## src/rtl/square_sequencer.sv

```systemverilog
// Control sequencer for the squaring datapath: issues T back-to-back squarings
// through a fixed-latency pipeline, then captures the result and signals done.
module square_sequencer #(
  parameter int PIPE_LAT = 8,
  parameter int ITER_W   = 32
) (
  input  logic              clk,
  input  logic              reset,
  input  logic              start,
  input  logic [ITER_W-1:0] iterations,
  input  logic              abort,
  output logic              in_en,
  output logic              in_sel,
  output logic              out_en,
  output logic              done,
  output logic              err,
  output logic              busy,
  output logic [ITER_W-1:0] iter_count
);

  typedef enum logic [1:0] {IDLE, LOAD, RUN, DONE} state_t;

  localparam logic [7:0]        LAT_RELOAD = 8'(PIPE_LAT - 1);
  localparam logic [ITER_W-1:0] ONE        = ITER_W'(1);

  state_t            state, nxt_state;
  logic [7:0]        lat_cnt, nxt_lat;
  logic [ITER_W-1:0] t_reg, nxt_t, nxt_iter;
  logic              nxt_err, nxt_fire, nxt_last;

  // Strobes are registered, so they are derived from the state the machine is
  // about to enter rather than the state it is leaving.
  always_comb begin
    nxt_state = state;
    nxt_lat   = lat_cnt;
    nxt_t     = t_reg;
    nxt_iter  = iter_count;
    nxt_err   = 1'b0;
    case (state)
      IDLE: begin
        if (start) begin
          if (iterations != '0) begin
            nxt_t     = iterations;
            nxt_iter  = '0;
            nxt_state = LOAD;
          end else begin
            nxt_err = 1'b1;
          end
        end
      end
      LOAD: begin
        nxt_lat   = LAT_RELOAD;
        nxt_state = RUN;
      end
      RUN: begin
        if (lat_cnt != 8'd0) begin
          nxt_lat = lat_cnt - 8'd1;
        end else begin
          nxt_iter = iter_count + ONE;
          if (iter_count + ONE == t_reg) nxt_state = DONE;
          else                           nxt_lat   = LAT_RELOAD;
        end
      end
      DONE:    nxt_state = IDLE;
      default: nxt_state = IDLE;
    endcase
    if (abort && state != IDLE) begin
      nxt_state = IDLE;
      nxt_iter  = iter_count;
    end
    nxt_fire = (nxt_state == RUN) && (nxt_lat == 8'd0);
    nxt_last = (nxt_iter + ONE == nxt_t);
  end

  always_ff @(posedge clk or posedge reset) begin
    if (reset) begin
      state      <= IDLE;
      lat_cnt    <= 8'd0;
      t_reg      <= '0;
      iter_count <= '0;
      in_en      <= 1'b0;
      in_sel     <= 1'b0;
      out_en     <= 1'b0;
      done       <= 1'b0;
      err        <= 1'b0;
      busy       <= 1'b0;
    end else begin
      state      <= nxt_state;
      lat_cnt    <= nxt_lat;
      t_reg      <= nxt_t;
      iter_count <= nxt_iter;
      in_en      <= (nxt_state == LOAD) || (nxt_fire && !nxt_last);
      in_sel     <= nxt_fire && !nxt_last;
      out_en     <= nxt_fire && nxt_last;
      done       <= (nxt_state == DONE);
      err        <= nxt_err;
      busy       <= (nxt_state != IDLE);
    end
  end

endmodule
```

## config.mk

```make
export PLATFORM = ihp-sg13g2
export DESIGN_NAME = square_sequencer
export DESIGN_NICKNAME = d
export VERILOG_FILES = /design/src/rtl/square_sequencer.sv
export SDC_FILE = /design/constraint.sdc
export NUM_CORES = 1
export LEC_CHECK = 0
export BUFFER_PORTS_ARGS = -buffer_cell sg13g2_buf_2
export CORE_MARGIN = 17
export CORE_UTILIZATION = 50
export DETAILED_ROUTE_END_ITERATION = 10
export GPL_TIMING_DRIVEN = 0
export PLACE_DENSITY = 0.74
export SLEW_MARGIN = 10
export SYNTH_ARGS = -nofsm -noshare
export SYNTH_HDL_FRONTEND = slang
export SYNTH_SLANG_ARGS = --single-unit
export TNS_END_PERCENT = 5
```

## constraint.sdc

```tcl
create_clock -name clk -period 2.45 [get_ports clk]
set_clock_uncertainty 0.2 [all_clocks]
set_input_delay 0.245 -clock clk [delete_from_list [all_inputs] [get_ports clk]]
set_output_delay 0.245 -clock clk [all_outputs]
set_load 0.01 [all_outputs]
```

# Yosys cells after proc, flatten, opt, wreduce, memory -nomap -nowiden
# Cells that the tools add are included.
# totals
elab_cells,53
output_inout_bits,38
ff_bits,80
input_bits,36
# classes
muxes,20
add_sub_neg,3
eq_ne,8
reduce_logical,12
# ops
cell,count
32-bit two-way mux,7
"32-bit by 1-bit adder with 32-bit output, second input constant",2
32-bit == test,2
32-bit one-hot mux with 2 select lines,1
32-bit nonzero test,1
8-bit two-way mux,2
8-bit one-hot mux with 2 select lines,1
2-bit two-way mux,5
"2-bit == test, second input constant",4
8-bit logical NOT,1
2-bit one-hot mux with 4 select lines,1
8-bit nonzero test,1
"8-bit by 1-bit subtractor with 8-bit output, second input constant",1
"2-bit by 1-bit == test with 1-bit output, second input constant",2
1-bit logical AND,4
2-bit nonzero test,2
1-bit two-way mux,3
2-bit logical NOT,1
1-bit logical NOT,1
1-bit logical OR,1

# Longest topological paths before layout
# Gate-level depths: netlist of run 1.
# depth
depth_word,10
ltp_mapped,17
depth_no_buf,13

# Least setup slack after synthesis of run 1
# No wires, ideal clock.
# synth_path
kind,flip-flop to flip-flop
startpoint,reg iter_count[3]
endpoint,reg out_en
stages_incl_launch_ff,17
setup_time_ps,127
path_buffers,4
period_less_slack_ps,2637
setup_slack_ps,-187
t_required_ps,2123
arrival_time_ps,2310
cell_sequence,dfrbpq_1 > buf_4 > nand4_1 > buf_4 > nor4_2 > nand3_1 > buf_2 > nor3_1 > a221oi_1 > buf_2 > nor4_1 > and4_1 > nand4_1 > mux2_1 > a22oi_1 > and4_1 > nor2b_1
# synth_between
elab_chain_len,9
elab_cells_between_ends,20
classes_between,2 x add/sub; 3 x eq/ne; 12 x mux; 3 x reduce/logical
# synth_lines
item,line,rtl
"start, declared",18,output logic [ITER_W-1:0] iter_count
"start signal, assigned",91,iter_count <= nxt_iter;
"parallel branches: the longest is 8 deep, another holds 32-bit by 1-bit adder with 32-bit output",-,
1-bit logical AND *,94,out_en <= nxt_fire && nxt_last;
"end signal, assigned",94,
"end, declared",14,"output logic out_en,"
# Mark *: on every way between the ends.

# Final worst setup path of run 1
# layout_path
startpoint,reg state[1]
endpoint,reg out_en
# layout_between
elab_chain_len,7
elab_cells_between_ends,22
classes_between,1 x add/sub; 5 x eq/ne; 10 x mux; 6 x reduce/logical
# layout_lines
item,line,rtl
"start, declared",26,"state_t state, nxt_state;"
"start signal, assigned",88,state <= nxt_state;
"parallel branches: the longest is 6 deep, another holds 32-bit by 1-bit adder with 32-bit output",-,
1-bit logical AND *,94,
# Marked as above.

==> flow_summary.ini, run 1 <==
[outcome]
status = finished with violations
violations = fanout limit, setup timing

[yosys]
synth_seq_cells = 80
synth.distinct_cells = 30
synth.net_count = 921
avgSynthCellArea_um2 = 13.4
syn-cell-area_mm2 = 0.0119
synth-main-ff-cell = dfrbpq_1
yosysSeqAreaShare = 0.330
synth_warnings = 1
synthCells = 885

[route]
first_pass_iters = 5
finalWirelength_mm = 33.8
drc = 0
drtAntennaViolNets = 0
via_per_inst = 6.79
dr.first_iter.drc_count = 660
wl_per_cell_um = 29.9
vias = 7674

[floorplanning]
die_w_um = 188
fp-row-count = 40
die_h_um = 188
coreArea_mm2 = 0.0232
initial_core_util = 0.512
die_area_mm2 = 0.0354
ios = 74
taps = 0

[clock_tree]
clock_latency_ns = 0.32
cts_tree = done
clockBufferDepth = 2
clockRootBuffer = buf_8
htreeDepth = 4
clkSinkCount = 80
path_clk_slew_ns = 0.03
numCtsBuffers = 17

[sta]
max_slew_margin = 0.785
finalCritPeriodShare = 1.24
rsz0062_at_grt = yes
fmax_mhz = 328
maxSlewViolCount = 0
hold_viol_final = 0
worstMarginPinSlew_ns = 0.538
setup_slack_ns = -0.599
fin_tns_setup_ns = -2.86
layout_min_cycle_time_ns = 3.05
setup_viol = 9
drv_fanout = 1

[power_and_ir_drop]
peakVddDrop_v = 0.0120
switching_power_mw = 1.17
pwr-share-comb = 0.250
seqPwrFrac = 0.450
clockPowerShare = 0.300
internal_power_mw = 3.51
leakage_nw = 598
sw_frac_of_total = 0.250
p_per_area_mw_per_mm2 = 307

[setup_path]
endpoint_kind = register
crit_path_end = out_en
r2r_cells = 20
crit_type = reg2reg
crit_fanout = 8
crit_chain = buf_2, nor2b_2, buf_2, buf_8, nand4_1, buf_2, buf_8, buf_2, and3_1, o21ai_1, a221oi_1, buf_2, and4_2, buf_8, and4_1, nand4_1, mux2_1, a22oi_1, and4_2, nor2b_1
cp-start-kind = register
critPathLaunch = state[1]
required_ns = 2.42
max_stage_delay_ns = 0.26
crit_path_top_delay_cell = and4_2
r2r-start = state[1]
arrival_ns = 3.02
r2r_end = out_en
r2r_slack_ns = -0.60
crit_path_frequent_cell = buf_2

[job]
cap_violations = 0

[worst_hold_path]
min_path_type = in2reg

[layout]
fin_util = 0.657
num_antenna_cells = 0
design_area_mm2 = 0.0153
drive_above_1_share = 0.191
area_growth_pct = 28.4
layout.nets = 1168

[placed_design]
hpwl_mm = 25.5
numPortBuffers = 71
post_dp_cell_area_mm2 = 0.0129
place.gp.congestion = 0.521

[global_route]
antenna_found_initial = 0
grt_pass1_wl_mm = 50.5
track_usage = 0.126
grt_max_degree = 17
grt-ovfl-total = 0
grt_pass1_vias = 7238
-- worst min path at each step --
stage	end	startpoint	cells past startpoint
after CTS	t_reg[0]	iterations[0]	3
after floorplan	t_reg[26]	t_reg[26]	2
after global routing	t_reg[30]	iterations[30]	3
after detailed placement	t_reg[26]	t_reg[26]	2
final	t_reg[29]	iterations[29]	4
after global placement	t_reg[26]	t_reg[26]	2
-- metrics by stage --
step	hold slack (ns)	total power [mW]	worst slack [ns]	std cells
final	0.0398	4.69	-0.599	1130
after floorplan	0.104	2.84	-0.0698	885
after global routing	0.0209	4.90	-0.721	1130
after global placement	0.121	3.11	-1.11	956
after detailed placement	0.126	3.16	-1.34	1002
after CTS	0.00265	4.66	-0.443	1110
-- cell type report --
class | instances | area, µm²
Fill cell | 1207 | 7970
Buffer | 75 | 773
Multi-Input combinational cell | 656 | 7060
Inverter | 67 | 365
Sequential cell | 80 | 3930
Timing Repair Buffer | 235 | 2380
Clock buffer | 17 | 749
-- kinds of logic (layout without fill, tap and decap cells) --
group	count (synthesis)	in the layout	share of synthesized area
compound gates	192	192	0.168
flops	80	80	0.330
mux	17	17	0.0260
xor+xnor	66	66	0.0806
simple gates	381	381	0.305
buf+inv	149	394	0.0901
-- synthesized netlist by cell type (all sizes together) (12+ instances only) --
library cell,count,area share
a21o,19,0.020
a21oi,44,0.034
a221oi,20,0.024
a22oi,42,0.038
and2,23,0.018
and4,12,0.015
buf,82,0.059
dfrbpq,80,0.33
inv,67,0.031
mux2,17,0.026
nand2,76,0.046
nand2b,17,0.013
nand3,43,0.033
nand4,29,0.027
nor2,54,0.033
nor2b,15,0.011
nor3,30,0.024
nor4,32,0.037
o21ai,67,0.051
or2,17,0.013
xnor2,50,0.061
xor2,16,0.020
-- power groups by stage --
stage | registers [mW] | clock network, mW | logic (mW)
after floorplan | 2.10 | 0 | 0.743
after global placement | 2.12 | 0 | 0.985
after detailed placement | 2.12 | 0 | 1.04
after CTS | 2.10 | 1.43 | 1.13
after global routing | 2.12 | 1.50 | 1.28
final | 2.11 | 1.41 | 1.17
-- cell usage in the layout (no fill, tap or decap), types with 6 or more instances in the layout --
master and instances:
dfrbpq_1 74, inv_1 67, nand2b_1 17, a22oi_1 42, or4_1 10, nand4_1 29
nor3_1 27, nor4_1 18, mux2_1 17, nor2_1 50, and3_1 6, or3_1 8
and4_1 9, nand2_2 6, a21oi_1 39, or2_1 17, a21o_1 19, nand3_1 43
and2_1 20, xor2_1 16, buf_2 115, dlygate4sd3_1 26, buf_8 19, nand3b_1 9
buf_4 18, nor2b_1 12, xnor2_1 50, nor4_2 14, nand2_1 70, dfrbpq_2 6
buf_16 17, a221oi_1 20, o21ai_1 67, buf_1 132
-- layer usage --
layer   part of all wire  up-vias  wire length [µm]  track usage
Metal5            0.0035        -               118            0
Metal4              0.11       16              3600       0.0179
Metal3              0.44      492             14800        0.194
Metal2              0.45     3502             15300        0.306
Metal1                 -     3664                 -            -
-- critical path, delay by kind of cell, from the launching register on --
| family | cells | cell delay, ns |
|---|---|---|
| flip-flops | 1 | 0.17 |
| AO/OA/AOI/OAI | 3 | 0.40 |
| AND/OR/NAND/NOR | 8 | 1.23 |
| buffers and inverters | 8 | 0.73 |
| multiplexers | 1 | 0.18 |
-- timing repair --
item	in CTS	in global routing
pin swaps	46	20
setup buffers	77	15
cloned	0	0
resized for setup	99	15
setup endpoints to repair	24	9
endpoints found under the hold margin	18	8
hold buffers	18	8
(Power assumes the default switching activity.)
==> inputs of run 2 (changes only) <==
Settings changed: PLACE_DENSITY 0.74 to 0.73.
==> run 2 against run 1 <==
Compared with the run above:
- the flow still finishes with violations (fanout limit, setup timing)
- worst setup slack better by 0.10 ns
- count of clock-buffer cells in the layout unchanged
- routed wire length is 2.3% higher
- critical endpoint unchanged
- largest power group unchanged
==> flow_summary.ini, run 2 (synthesized netlist as in run 1, its figures left out) <==
[floorplanning]
taps = 0
die_h_um = 188
die_area_mm2 = 0.0354
fp-row-count = 40
die_w_um = 188
ios = 74
initial_core_util = 0.512
coreArea_mm2 = 0.0232

[sta]
finalCritPeriodShare = 1.20
setup_slack_ns = -0.498
layout_min_cycle_time_ns = 2.95
hold_viol_final = 0
setup_viol = 9
max_slew_margin = 0.747
drv_fanout = 1
maxSlewViolCount = 0
fmax_mhz = 339
worstMarginPinSlew_ns = 0.634
rsz0062_at_grt = yes

[global_route]
grt_busiest_layer = Metal2
grt-ovfl-total = 0
gr-usage-metal3 = 0.200
grt_max_degree = 17
use_metal4 = 0.0202
metal2_usage = 0.312
track_usage = 0.129
grt_pass1_vias = 7453
grt_pass1_wl_mm = 52.0
antenna_found_initial = 0

[worst_hold_path]
min_path_type = in2reg
hold_start = iterations[11]

[layout]
num_antenna_cells = 0
drive_above_1_share = 0.187
final_common_cell = buf_1
final_cell_mix = buf_1, buf_2, dfrbpq_1
layout.nets = 1171
area_growth_pct = 28.2
design_area_mm2 = 0.0152
stdcell_count = 1133

[outcome]
violations = fanout limit, setup timing
status = finished with violations

[clock_tree]
clockRootBuffer = buf_8
clkSinkCount = 80
cts_tree = done
numCtsBuffers = 17
path_clk_slew_ns = 0.03
clockBufferDepth = 2
clock_latency_ns = 0.30
htreeDepth = 4

[route]
wl_per_cell_um = 30.5
drc = 0
finalWirelength_mm = 34.6
drtAntennaViolNets = 0
dr.first_iter.drc_count = 641
first_pass_iters = 5
vias = 7808
via_per_inst = 6.89

[power_and_ir_drop]
peakVddDrop_v = 0.0176
leakage_nw = 599
p_per_area_mw_per_mm2 = 307

[setup_path]
crit_fanout = 7
critPathLaunch = iter_count[2]
crit_type = reg2reg
cp-start-kind = register
crit_buf_inv = 6
arrival_ns = 2.93
max_stage_delay_ns = 0.24
r2r-start = iter_count[2]
cp_top_family = simple AND/OR/NAND/NOR gates
required_ns = 2.44
endpoint_kind = register
crit_path_top_delay_cell = and4_2
crit_chain = buf_2, nand4_1, buf_4, buf_8, or4_1, a221oi_1, o21ai_1, a22oi_1, buf_1, buf_1, nand3_1, buf_2, or4_1, or3_1, a22oi_1, and4_1, and4_2, nor2b_1

[placed_design]
place.gp.congestion = 0.540
place_inst = 1003
numPortBuffers = 71
hpwl_mm = 25.5
post_dp_cell_area_mm2 = 0.0129

[job]
cap_violations = 0
==> run 2: cell count changes in the layout (fill, tap and decap cells not counted), moves of 3 or more <==
cell,before,now
nor2b_1,12,15
nor2b_2,3,0
nor3_2,3,6
dlygate4sd3_1,26,19
buf_2,115,111
buf_1,132,143
nor3_1,27,24
==> run 2: layer usage <==
layer / up-vias / wire length [µm]
Metal1: 3676 / -
Metal2: 3563 / 15400
Metal3: 548 / 15100
Metal4: 21 / 3950
Metal5: - / 126
==> run 2: worst paths after layout <==
path | end | slack [ns] | depth (start not counted)
worst min register to register | t_reg[31] | 0.14 | 2
max in group asynchronous | lat_cnt[2] | 1.17 | 6
worst max register to register | out_en | -0.50 | 18
min in group asynchronous | lat_cnt[7] | 0.19 | 3
worst min-delay path | t_reg[11] | 0.01 | 3
worst max-delay path | out_en | -0.50 | 18
==> run 2: power by group <==
group / total, mW / internal (mW) / switching [mW]
clock: 1.41 / 0.977 / 0.433
combinational: 1.15 / 0.495 / 0.653
sequential: 2.12 / 2.02 / 0.0975
==> run 2: per-stage QoR <==
stage	power [mW]	setup slack, ns	TNS (ns)	hold slack [ns]	utilization
finish	4.68	-0.498	-2.34	0.0145	0.656
global route	4.85	-0.621	-3.29	0.00967	0.656
CTS	4.65	-0.404	-1.51	0.00334	0.647
detailed placement	3.16	-1.32	-7.92	0.130	0.557
global placement	3.11	-1.09	-17.52	0.118	0.542
floorplan	2.84	-0.0698	-0.104	0.104	-
==> run 2: timing repair <==
item,4_1_cts,5_1_grt
setup endpoints to repair,21,10
setup buffers,84,20
endpoints found under the hold margin,19,0
pin swaps,42,29
hold buffers,19,0
gates resized for setup,96,17
gates cloned,0,0
==> run 2: worst reg2reg max path, stage by stage (launching register included) <==
cell and delay (ns):
dfrbpq_1 0.18, buf_2 0.12, nand4_1 0.13, buf_4 0.12
buf_8 0.08, or4_1 0.19, a221oi_1 0.19, o21ai_1 0.13
a22oi_1 0.14, buf_1 0.10, buf_1 0.07, nand3_1 0.08
buf_2 0.12, or4_1 0.20, or3_1 0.17, a22oi_1 0.07
and4_1 0.19, and4_2 0.24, nor2b_1 0.11
==> run 2: cell type report <==
type / count / area [µm²]
inverter: 67 / 365
clock buffer: 17 / 749
multi-input combinational: 656 / 7050
fill: 1199 / 7990
timing repair buffer: 237 / 2370
buffer: 76 / 767
sequential: 80 / 3930
==> inputs of run 3 (changes only) <==
Settings changed: CORE_ASPECT_RATIO set to 0.9, GPL_ROUTABILITY_DRIVEN set to 0.
==> run 3 against run 2 <==
Compared with the run above:
- the run still ends with fanout limit, setup timing unresolved
- first-iteration DRC count rose by 8.1%
- clock power barely moved
- flip-flop and latch count stayed put
- core utilization shrank 1.9 points
- critical endpoint unchanged
- highest routed layer unchanged
==> flow_summary.ini, run 3 (synthesized netlist as in run 1, its figures left out) <==
[route]
drtAntennaViolNets = 0
vias = 7487
drc = 0
via_per_inst = 6.81
first_pass_iters = 4
finalWirelength_mm = 33.4
dr.first_iter.drc_count = 693
wl_per_cell_um = 30.4

[power_and_ir_drop]
p_per_area_mw_per_mm2 = 316
peakVddDrop_v = 0.0122
leakage_nw = 618
finalPower_mw = 4.68

[placed_design]
post_dp_cell_area_mm2 = 0.0129
numPortBuffers = 71
hpwl_mm = 25.7
place_inst = 1001

[global_route]
track_usage = 0.124
antenna_found_initial = 0
grt_max_degree = 17
grt_pass1_vias = 7191
grt_pass1_wl_mm = 50.1
grt-ovfl-total = 0

[setup_path]
arrival_ns = 2.97
crit_fanout = 8
required_ns = 2.43
endpoint_kind = register
crit_type = reg2reg
cp-start-kind = register

[clock_tree]
clockRootBuffer = buf_8
clkSinkCount = 80
cts_tree = done
clockBufferDepth = 2
htreeDepth = 4
numCtsBuffers = 17
clock_latency_ns = 0.31
path_clk_slew_ns = 0.03

[layout]
final_common_cell = buf_2
drive_above_1_share = 0.181
num_antenna_cells = 0
fill_cells = 1244
design_area_mm2 = 0.0148
stdcell_count = 1099
final_cell_mix = buf_2, buf_1, dfrbpq_1
area_growth_pct = 24.6
multi_input_area_mm2 = 0.00702
layout.nets = 1137
fin_util = 0.637
seq_area_mm2 = 0.00392

[outcome]
status = finished with violations
violations = fanout limit, setup timing

[sta]
max_slew_margin = 0.767
setup_slack_ns = -0.535
rsz0062_at_grt = yes
holdWs_ns = 0.0282
layout_min_cycle_time_ns = 2.99
finalCritPeriodShare = 1.22
worstMarginPinSlew_ns = 0.583
setup_viol = 9
fmax_mhz = 335
drv_fanout = 1
maxSlewViolCount = 0
hold_viol_final = 0

[floorplanning]
coreArea_mm2 = 0.0232
taps = 0
die_area_mm2 = 0.0354
die_h_um = 180
fp-row-count = 38
ios = 74
initial_core_util = 0.511
die_w_um = 196

[job]
cap_violations = 0

[worst_hold_path]
min_path_type = in2reg
==> run 3: cell count changes in the layout (fill, tap and decap cells not counted), moves of 3 or more <==
cell      previous run  this run
buf_1              143       112
buf_8               20        13
buf_2              111       117
dfrbpq_1            74        77
dfrbpq_2             6         3
nor2_1              48        51
nor2_2               6         3
==> run 3: path summary, 6_finish.rpt <==
check                                    from   endpoint  slack [ns]  cells past startpoint
worst max-delay path            iter_count[3]     out_en       -0.54                     19
worst min-delay path            iterations[5]   t_reg[5]        0.03                      3
worst max register to register  iter_count[3]     out_en       -0.54                     19
worst min register to register      t_reg[26]  t_reg[26]        0.15                      2
max in group asynchronous               reset   t_reg[1]        1.08                      6
min in group asynchronous               reset   t_reg[7]        0.15                      3
==> run 3: stage by stage <==
stage	setup WS, ns	TNS, ns
after global placement	-1.10	-19.56
after global routing	-0.694	-3.32
after detailed placement	-1.37	-9.39
final	-0.535	-2.44
after CTS	-0.458	-1.99
after floorplan	-0.0698	-0.104
==> run 3: timing repair <==
| item | in CTS | in global routing |
|---|---|---|
| cloned | 0 | 0 |
| setup buffers | 52 | 13 |
| hold buffers | 17 | 2 |
| pin swaps | 48 | 20 |
| setup endpoints to repair | 24 | 9 |
| hold endpoints to repair | 17 | 2 |
| gates resized for setup | 78 | 7 |
==> run 3: area by class of cell <==
| cell class | count | area share |
|---|---|---|
| plain buffers | 79 | 0.0521 |
| flip-flops and latches | 80 | 0.265 |
| repair buffers | 200 | 0.133 |
| clock buffers | 17 | 0.0506 |
| multi-input cells | 656 | 0.474 |
| inverters | 67 | 0.0246 |
==> run 3: routing by layer <==
layer | track usage | vias to the layer above | routed length, µm
Metal1 | - | 3592 | -
Metal2 | 0.287 | 3453 | 14700
Metal3 | 0.203 | 429 | 15100
Metal4 | 0.0162 | 13 | 3420
Metal5 | 0 | - | 122
==> run 3: report_power, final <==
group / switching (mW) / internal (mW)
logic: 0.654 / 0.507
registers: 0.0936 / 2.02
clock network: 0.423 / 0.978
==> run 3: critical path: stages, from the launching register on <==
cell and delay, ns:
dfrbpq_1 0.18, buf_4 0.09, buf_4 0.10, nand4_1 0.10
buf_4 0.12, buf_2 0.09, buf_4 0.10, nor3_2 0.11
a21oi_1 0.09, a221oi_1 0.14, buf_2 0.13, and2_1 0.12
nand3b_1 0.13, nor4_2 0.13, buf_2 0.14, nand4_1 0.20
mux2_1 0.19, a22oi_1 0.14, and4_2 0.25, nor2b_1 0.11
